===== src/rtl/mem_req_arbiter.sv =====
// Round-robin arbiter sharing one single-ported RAM between four cache requesters.
// One transaction at a time; a watchdog ends accesses that the RAM never acknowledges.
module mem_req_arbiter #(
  parameter int unsigned TIMEOUT = 16
) (
  input  logic         CLK,
  input  logic         nRST,
  input  logic [3:0]   req_ren,
  input  logic [3:0]   req_wen,
  input  logic [127:0] req_addr,
  input  logic [127:0] req_store,
  output logic [3:0]   req_done,
  output logic         req_err,
  output logic [31:0]  req_load,
  output logic         busy,
  output logic         ramREN,
  output logic         ramWEN,
  output logic [31:0]  ramaddr,
  output logic [31:0]  ramstore,
  input  logic [31:0]  ramload,
  input  logic         ram_ready
);

  localparam int unsigned CNT_W    = 8;
  localparam logic [CNT_W-1:0] CNT_LAST = CNT_W'(TIMEOUT - 1);

  typedef enum logic [1:0] {IDLE, ACCESS, DONE} state_t;

  state_t           r_state;
  logic [1:0]       r_grant;
  logic [1:0]       r_last;
  logic             r_wr;
  logic [CNT_W-1:0] r_cnt;

  logic [3:0]       w_pend;
  logic             w_any;
  logic [1:0]       w_pick;
  logic [31:0]      w_addr;
  logic [31:0]      w_store;
  logic             w_wr;

  assign w_pend = req_ren | req_wen;
  assign w_any  = |w_pend;

  // Scan from farthest to nearest so the nearest pending index after r_last wins.
  always_comb begin
    w_pick = r_last;
    for (int k = 4; k >= 1; k--) begin
      if (w_pend[r_last + 2'(k)]) w_pick = r_last + 2'(k);
    end
  end

  assign w_addr  = req_addr[{w_pick, 5'd0} +: 32];
  assign w_store = req_store[{w_pick, 5'd0} +: 32];
  assign w_wr    = req_wen[w_pick];

  always_ff @(posedge CLK or negedge nRST) begin
    if (!nRST) begin
      r_state  <= IDLE;
      r_grant  <= 2'd0;
      r_last   <= 2'd3;
      r_wr     <= 1'b0;
      r_cnt    <= '0;
      req_done <= 4'd0;
      req_err  <= 1'b0;
      req_load <= 32'd0;
      busy     <= 1'b0;
      ramREN   <= 1'b0;
      ramWEN   <= 1'b0;
      ramaddr  <= 32'd0;
      ramstore <= 32'd0;
    end else begin
      req_done <= 4'd0;
      case (r_state)
        IDLE: begin
          if (w_any) begin
            r_grant  <= w_pick;
            r_wr     <= w_wr;
            ramaddr  <= w_addr;
            ramstore <= w_store;
            ramWEN   <= w_wr;
            ramREN   <= ~w_wr;
            r_cnt    <= '0;
            busy     <= 1'b1;
            r_state  <= ACCESS;
          end
        end
        ACCESS: begin
          r_cnt <= r_cnt + CNT_W'(1);
          // An acknowledge on the final watchdog cycle still counts as success.
          if (ram_ready) begin
            if (!r_wr) req_load <= ramload;
            req_err           <= 1'b0;
            ramREN            <= 1'b0;
            ramWEN            <= 1'b0;
            req_done[r_grant] <= 1'b1;
            r_state           <= DONE;
          end else if (r_cnt == CNT_LAST) begin
            req_load          <= 32'd0;
            req_err           <= 1'b1;
            ramREN            <= 1'b0;
            ramWEN            <= 1'b0;
            req_done[r_grant] <= 1'b1;
            r_state           <= DONE;
          end
        end
        DONE: begin
          r_last  <= r_grant;
          req_err <= 1'b0;
          busy    <= 1'b0;
          r_state <= IDLE;
        end
        default: r_state <= IDLE;
      endcase
    end
  end

endmodule

===== config.mk =====
export PLATFORM = asap7
export DESIGN_NAME = mem_req_arbiter
export DESIGN_NICKNAME = d
export VERILOG_FILES = /design/src/rtl/mem_req_arbiter.sv
export SDC_FILE = /design/constraint.sdc
export NUM_CORES = 1
export LEC_CHECK = 0
export BUFFER_PORTS_ARGS = -buffer_cell BUFx2_ASAP7_75t_R
export CORE_ASPECT_RATIO = 0.5
export CORE_MARGIN = 1
export CORE_UTILIZATION = 35
export CORNER = TC
export CTS_BUF_LIST = BUFx8_ASAP7_75t_R
export DETAILED_ROUTE_END_ITERATION = 16
export PLACE_DENSITY_LB_ADDON = 0.2
export SYNTH_ARGS = -nofsm -noshare
export SYNTH_HDL_FRONTEND = slang
export SYNTH_SLANG_ARGS = --single-unit

===== constraint.sdc =====
# times in ps, capacitances in fF
create_clock -name CLK -period 500 [get_ports CLK]
set_clock_uncertainty 20 [all_clocks]
set_input_delay 100 -clock CLK [delete_from_list [all_inputs] [get_ports CLK]]
set_output_delay 100 -clock CLK [all_outputs]
set_load 3 [all_outputs]

==> out/metrics.csv, run 1 <==
metric;value;unit
status;completed;
H-tree depth;4;
static leakage;104;nW
drt drc;0;
Rel. slew slack;26.4;%
clk sinks;119;
core footprint;300;um^2
Final Non-Filler Cells;1392;
Setup Crit Path Kind;flop to flop;
R2R cell count;7;
n_diodes;0;
Area Growth Syn to Fin;35.8;%
Synth Cell Area;107;um^2
endpoints failing setup;0;
Hold Path Depth;2;
Rows;45;
Syn Area/Cell;0.135;um^2
Post-synth ARST share;100;%
setup TNS;0;ps
Mapped Cells;793;
required time worst endpoint;536;ps
total global routing overflow;0;
hold bufs inserted after CTS;0;
total global-route track usage;10.3;%
FMAX;2400;MHz
CTS Buffer Depth;2;
fin nets;1588;
unrepaired setup endpoints after global routing;no;
PostCTS Resize Cnt;0;
worst skew pair latency;63;ps
min cycle time layout;417;ps
post-synth top area share;42.2;%
IO Port Bufs;402;
Seq/Total Area, Yosys;42.2;%
Yosys warnings;1;
crit path DAT;453;ps
Finished Core Util;48.4;%
crit start category;flop;
largest cells by area after synthesis;DFFASRHQNx1 42%, AND2x2 11%, OA21x2 5.4%;
predominant post-synthesis flop cell;DFFASRHQNx1;
Fin. Hold Viols;0;
via count;9661;
DRT Wirelength;3280;um
Slew Limit Fails;0;
IR drop worst, VDD;0.00391;V
Die ar.;383;um^2
largest net degree at the start of global routing;66;
I/O pin total;403;
chip height;14.4;um
Worst-Margin Slew;235;ps
period utilization;83.3;%
vias in the first global route;9428;
CP endpoint kind;flop;
root buffer selected by CTS;BUFx8;
Yosys top cell by area;DFFASRHQNx1;
Worst-path clk slew;17;ps
Initial DRC Count;219;
chip width;26.7;um
dpl cells;1360;
DPL Wire Length;2560;um
M3 routed WL;1510;um
WL per Instance;2.35;um
drt pass-1 iters;4;
antenna-violating nets left;0;
HP Class;primary input to flop;
GP Congestion;0.582;
Power Density;13000;nW/um^2
first-pass GRT wire length;4930;um
Starting Density;35.6;%
M4 wire len;319;um
Yosys reg bits;119;
crit path max fanout;65;
Inserted Clock Buffers;17;
TritonCTS clock tree;done;
max layer used;M7;
max-cap check violation count;0;
Setup Buffers After CTS;0;
WL M2;1040;um
Unique masters post-synth;30;
fraction of layout cells with a size suffix above 1;53.6;%
vias per inst;6.94;
## per-stage QoR
| step | cell area [um^2] | setup WS [ps] | total power [mW] | hold WS [ps] |
|---|---|---|---|---|
| after CTS | 145 | 119 | 1.90 | 31.2 |
| after global routing | 145 | 79.4 | 1.96 | 28.3 |
| after floorplan | 112 | 116 | 1.38 | 35.2 |
| after global placement | 141 | 62.4 | 1.63 | 37.6 |
| final | 145 | 83.4 | 1.89 | 34.1 |
| after detailed placement | 141 | 57.9 | 1.64 | 37.9 |
## flip-flops by register name, indices dropped and copies added, names as in the netlist
register  cells
r_wr          1
r_last        2
req_load     32
r_cnt         8
req_done      4
ramREN        1
r_state       2
busy          1
req_err       1
r_grant       2
ramWEN        1
ramstore     32
ramaddr      32
## placed cells by master (no fill, tap or decap), types with 2 or more instances in the layout
master       Yosys  routed
AO22x1          32      32
TIEHIx1          1     119
NOR2x1           6       6
AO221x2         30      30
INVx4            0      10
OR4x1            3       3
INVx5            0       2
BUFx3            2       8
AO32x1          22      22
OA21x2          56      56
AO221x1         15      15
DFFASRHQNx1    119     119
OR3x1            7       7
OR2x2           26      26
INVx3            0       2
OAI21x1         29      29
AND3x1           5       5
BUFx2           48     401
OA211x2          2       2
BUFx8            0      17
NAND2x1         49      49
INVx1          115     115
BUFx6f           4       7
AOI21x1         27      27
AO21x1          54      53
AND2x2         132     132
## cell type report
| type | instances | area [um^2] |
|---|---|---|
| clock inverters | 15 | 1.28 |
| well taps | 90 | 2.62 |
| tie cells | 119 | 5.21 |
| flip-flops and latches | 119 | 45.1 |
| fillers | 1625 | 155 |
| inverters | 115 | 5.03 |
| repair buffers | 416 | 31.0 |
| multi-input cells | 501 | 51.9 |
| clock buffers | 17 | 2.97 |
## metal layers
layer | up-vias | global-route usage (%)
M1 | 3555 | -
M2 | 4983 | 19.9
M3 | 739 | 19.8
M4 | 380 | 3.63
M5 | 2 | 7.56
M6 | 2 | 0
M7 | - | 0
## cell families (layout without fill, tap and decap cells)
group | after synthesis | after routing | share of synthesized area (%)
flops | 119 | 119 | 42.2
simple gates | 232 | 232 | 19.2
other cells | 1 | 119 | 0.0409
buf+inv | 172 | 563 | 9.16
compound gates | 269 | 269 | 29.4
## final timing paths
kind / start / to / slack (ps)
max reg2reg: r_last[0] / ramaddr[28] / 83
min in group asynchronous: nRST / ramaddr[27] / 35
max in group asynchronous: nRST / ramstore[10] / 302
min reg2reg: busy / busy / 38
min: ramload[7] / req_load[7] / 34
max: r_last[0] / ramaddr[28] / 83
## synthesized netlist by cell type (4+ instances only)
library cell  instances
AND2x2              132
DFFASRHQNx1         119
INVx1               115
OA21x2               56
AO21x1               54
NAND2x1              49
BUFx2                48
AO22x1               32
AO221x2              30
OAI21x1              29
AOI21x1              27
OR2x2                26
AO32x1               22
AO221x1              15
OR3x1                 7
NOR2x1                6
AND3x1                5
BUFx6f                4
## report_power, final
group / switching, mW / leakage, nW / total (mW) / internal [mW]
Sequential: 0.0593 / 20.3 / 0.520 / 0.460
Clock: 0.129 / 5.54 / 0.257 / 0.128
Combinational: 0.600 / 77.9 / 1.11 / 0.510
Total: 0.789 / 104 / 1.89 / 1.10
## critical path: stages, from the launching register on
cell and delay [ps]:
DFFASRHQNx1 81, OR5x2 56, INVx1 16, AOI21x1 16
BUFx6f 32, AND2x2 58, AO21x1 26, AO221x2 35
Power figures use the tool's default switching activity.
==> run 2: changes to the inputs <==
==> constraint.sdc (replaced) <==
# times in ps, capacitances in fF
create_clock -name CLK -period 340 [get_ports CLK]
set_clock_uncertainty 20 [all_clocks]
set_input_delay 68 -clock CLK [delete_from_list [all_inputs] [get_ports CLK]]
set_output_delay 68 -clock CLK [all_outputs]
set_load 3 [all_outputs]
==> out/metrics.csv, run 2 (synthesized netlist as in run 1, its figures left out) <==
metric;value;unit
IO Port Bufs;402;
Internal Power;1.71;mW
vias in the first global route;9691;
Flop pwr share;26.3;%
Worst-path clk slew;15;ps
unrepaired setup endpoints after global routing;no;
IR drop worst, VDD;0.00568;V
WHS;4.43;ps
GP Congestion;0.580;
endpoints failing setup;2;
clk sinks;119;
Clock Power Share;13.7;%
Rows;45;
sw power;1.17;mW
HP Class;primary input to flop;
FF-to-FF Start;r_last[0];
largest net degree at the start of global routing;59;
setup ws final;-1.61;ps
crit path DAT;366;ps
WL per Instance;2.28;um
total global routing overflow;0;
period utilization;100;%
crit path max fanout;41;
chip width;26.7;um
Reg area;45.1;um^2
Reg2Reg Setup Slack;-2;ps
via count;9855;
CTS Buffer Depth;2;
fraction of layout cells with a size suffix above 1;55.7;%
Worst-Margin Slew;128;ps
static leakage;112;nW
Slew Limit Fails;0;
crit start category;flop;
logic gate share of total power;60.0;%
I/O pin total;403;
CP endpoint kind;flop;
Fin. Hold Viols;0;
Rel. slew slack;59.9;%
antenna-violating nets left;0;
first-pass GRT wire length;4990;um
Die ar.;383;um^2
setup TNS;-2.99;ps
core footprint;300;um^2
most common cell after layout, fill and taps aside;BUFx2;
FILL cells;1661;
Multi-input gate area;52.0;um^2
total global-route track usage;10.4;%
DRT Wirelength;3310;um
FMAX;2930;MHz
chip height;14.4;um
Area Growth Syn to Fin;41.5;%
Setup Crit Path Kind;flop to flop;
n_diodes;0;
required time worst endpoint;365;ps
min cycle time layout;342;ps
drt pass-1 iters;3;
vias per inst;6.79;
Inserted Clock Buffers;17;
fin nets;1649;
Initial DRC Count;280;
status;finished with violations;
highest-count cells in the layout ignoring fill and taps;426 x BUFx2, 132 x AND2x2, 119 x DFFASRHQNx1, 119 x TIEHIx1, 115 x INVx1;
Power Density;19000;nW/um^2
worst skew pair latency;63;ps
drt drc;0;
TritonCTS clock tree;done;
H-tree depth;4;
root buffer selected by CTS;BUFx8;
failing checks;negative setup slack;
hold path startpoint;ramload[28];
DPL Wire Length;2620;um
Largest regs;ramaddr: 32 flops, ramstore: 32 flops, req_load: 32 flops;
CP startpoint;r_last[0];
max-cap check violation count;0;
sw frac;40.6;%
Starting Density;35.6;%
-- run 2: cell count changes in the layout (fill, tap and decap cells not counted), sizes merged --
cell  previous run  this run
BUF            433       497
INV            130       126
-- run 2: worst max-delay path: stages (launching register included) --
cell and delay, ps:
DFFASRHQNx1 73, OR5x2 53, INVx1 15, AO21x2 29, BUFx10 31, AND2x2 35
OA21x2 20, AO221x1 19
-- run 2: repair_timing --
| action | CTS | global route |
|---|---|---|
| endpoints found under the setup margin | 0 | 19 |
| setup buffers | 0 | 2 |
| hold buffers | 5 | 20 |
| endpoints found under the hold margin | 22 | 20 |
| resized for setup | 0 | 1 |
-- run 2: path summary, 6_finish.rpt --
kind	endpoint	depth (start not counted)
max	ramaddr[19]	7
min	req_load[28]	2
max reg2reg	ramaddr[19]	7
min reg2reg	busy	1
max in group asynchronous	r_last[1]	4
min in group asynchronous	ramstore[0]	3
-- run 2: power by group through the flow --
stage / Sequential [mW] / Combinational (mW) / Clock [mW]
3_5_place_dp: 0.767 / 1.72 / 0
4_1_cts: 0.758 / 1.73 / 0.398
3_3_place_gp: 0.765 / 1.71 / 0
5_1_grt: 0.767 / 1.81 / 0.414
2_1_floorplan: 0.756 / 1.28 / 0
6_report: 0.757 / 1.72 / 0.393
-- run 2: through the flow --
stage,power (mW),setup slack (ps),utilization (%),cells,area [um^2]
CTS,2.89,10.2,49.9,1430,150
global placement,2.48,-14.6,48.3,1394,145
detailed placement,2.49,-16.8,48.3,1394,145
finish,2.87,-1.61,50.4,1452,151
global route,2.99,1.73,50.4,1452,151
floorplan,2.04,-2.73,-,911,112
-- run 2: routing by layer --
metal / wire length (um) / track usage, % / vias to the layer above
M1: - / - / 3676
M2: 1090 / 20.5 / 5110
M3: 1470 / 19.4 / 687
M4: 306 / 3.76 / 380
M5: 443 / 8.06 / 2
M6: 0 / 0 / 0
M7: 0 / 0 / -
-- run 2: layout make-up --
type / instances / area share, %
inverters: 115 / 3.33
repair buffers: 477 / 24.4
flip-flops and latches: 119 / 29.8
clock buffers: 20 / 2.31
clock inverters: 11 / 0.598
tie cells: 119 / 3.44
well taps: 90 / 1.74
multi-input cells: 501 / 34.4
==> run 3: changes to the inputs <==
--- a/config.mk
+++ b/config.mk
@@ -12,7 +12,7 @@
 export CORNER = TC
 export CTS_BUF_LIST = BUFx8_ASAP7_75t_R
 export DETAILED_ROUTE_END_ITERATION = 16
-export PLACE_DENSITY_LB_ADDON = 0.2
+export PLACE_DENSITY = 0.65
 export SYNTH_ARGS = -nofsm -noshare
 export SYNTH_HDL_FRONTEND = slang
 export SYNTH_SLANG_ARGS = --single-unit
==> out/metrics.csv, run 3 (synthesized netlist as in run 1, its figures left out) <==
metric;value;unit
dpl cells;1401;
total global routing overflow;0;
Slew Limit Fails;0;
status;finished with violations;
Worst-Margin Slew;140;ps
GP Congestion;0.597;
logic gate share of total power;60.9;%
setup TNS;-59.0;ps
most common cell after layout, fill and taps aside;BUFx2;
DP Area;146;um^2
fin nets;1653;
sw frac;40.5;%
RR Endpoint;ramstore[29];
Power Total;2.91;mW
clk sinks;119;
crit path max fanout;54;
Reg2Reg Setup Slack;-8;ps
Starting Density;35.6;%
HP Class;primary input to flop;
vias in the first global route;9660;
crit path DAT;372;ps
WHS;4.47;ps
Finished Core Util;50.6;%
drt pass-1 iters;4;
Initial DRC Count;199;
Largest regs;ramaddr: 32 flops, ramstore: 32 flops, req_load: 32 flops;
IO Port Bufs;402;
Rows;45;
fin area;152;um^2
CP endpoint kind;flop;
required time worst endpoint;364;ps
Setup Crit Path Kind;flop to flop;
Worst-path clk slew;16;ps
max-cap check violation count;0;
worst skew pair latency;63;ps
largest net degree at the start of global routing;80;
Fin. Hold Viols;0;
crit start category;flop;
first-pass GRT wire length;4980;um
hold path startpoint;ramload[1];
total global-route track usage;10.4;%
highest-count cells in the layout ignoring fill and taps;423 x BUFx2, 130 x AND2x2, 119 x DFFASRHQNx1, 119 x TIEHIx1, 116 x INVx1;
hold endpoint;req_load[1];
chip height;14.4;um
WL per Instance;2.27;um
min cycle time layout;348;ps
core footprint;300;um^2
I/O pin total;403;
FF-to-FF Start;r_last[0];
FMAX;2870;MHz
root buffer selected by CTS;BUFx8;
Area Growth Syn to Fin;42.1;%
IR drop worst, VDD;0.00504;V
sw power;1.18;mW
Hold Path Depth;2;
Place WS;-16.5;ps
TritonCTS clock tree;done;
setup ws final;-8.33;ps
static leakage;113;nW
Flop pwr share;26.0;%
Internal Power;1.73;mW
fraction of layout cells with a size suffix above 1;55.7;%
failing checks;negative setup slack;
DPL Wire Length;2630;um
Final Non-Filler Cells;1457;
Inserted Clock Buffers;17;
via count;10100;
chip width;26.7;um
R2R cell count;7;
endpoints failing setup;14;
Power Density;19200;nW/um^2
Die ar.;383;um^2
Clock Power Share;13.1;%
period utilization;102;%
vias per inst;6.95;
antenna-violating nets left;0;
CTS Buffer Depth;2;
FILL cells;1545;
n_diodes;0;
Rel. slew slack;56.1;%
H-tree depth;4;
DRT Wirelength;3310;um
drt drc;0;
-- run 3: cell types whose count changed in the layout (fill, tap and decap cells not counted), moves of 2 or more --
cell,before,now
AND2x2,132,130
AND2x4,0,2
BUFx2,426,423
BUFx3,31,37
INVx3,2,4
INVx4,6,3
INVx5,0,2
-- run 3: power by group through the flow --
stage          clock (mW)  sequential [mW]  combinational, mW
5_1_grt             0.400            0.767               1.85
6_report            0.381            0.758               1.77
3_5_place_dp            0            0.768               1.76
4_1_cts             0.386            0.759               1.77
3_3_place_gp            0            0.765               1.75
2_1_floorplan           0            0.756               1.28
-- run 3: what timing repair did --
| item | CTS | global route |
|---|---|---|
| endpoints found under the hold margin | 23 | 11 |
| hold buffers | 11 | 11 |
| resized for setup | 0 | 3 |
| setup buffers | 0 | 2 |
| endpoints found under the setup margin | 0 | 31 |
-- run 3: worst max-delay path by stage --
stage / from / end / slack [ps] / cells after the start
2_1_floorplan: req_wen[1] / ramaddr[13] / -3 / 8
3_3_place_gp: req_wen[0] / ramstore[27] / -14 / 8
3_5_place_dp: req_wen[0] / ramstore[23] / -17 / 8
4_1_cts: r_last[0] / ramaddr[18] / 10 / 7
5_1_grt: r_last[0] / ramstore[25] / -2 / 7
6_report: r_last[0] / ramstore[29] / -8 / 7
-- run 3: final cells by class --
cell class                 instances  area [um^2]  share of cell area (%)
inverter                         115         5.03                    3.31
tap                               90         2.62                    1.73
tie                              119         5.21                    3.43
multi-input combinational        501         52.0                    34.3
clock inverter                    13        0.977                   0.643
timing repair buffer             481         37.5                    24.7
sequential                       119         45.1                    29.7
clock buffer                      19         3.32                    2.19
-- run 3: per-layer routing --
metal	routed length, um	share of wire, %	global-route usage [%]	vias up
M1	-	-	-	3685
M2	1080	33	20.4	5282
M3	1530	46	20.3	775
M4	308	9.3	3.34	388
M5	387	12	7.03	0
M6	0	0	0	0
M7	0	0	0	-
-- run 3: critical path: stages (launching register included) --
cell and delay, ps:
DFFASRHQNx1 74, OR5x2 53, INVx1 16, AO21x2 30, BUFx24 32, AND2x2 35, OA21x2 20, AO221x2 20
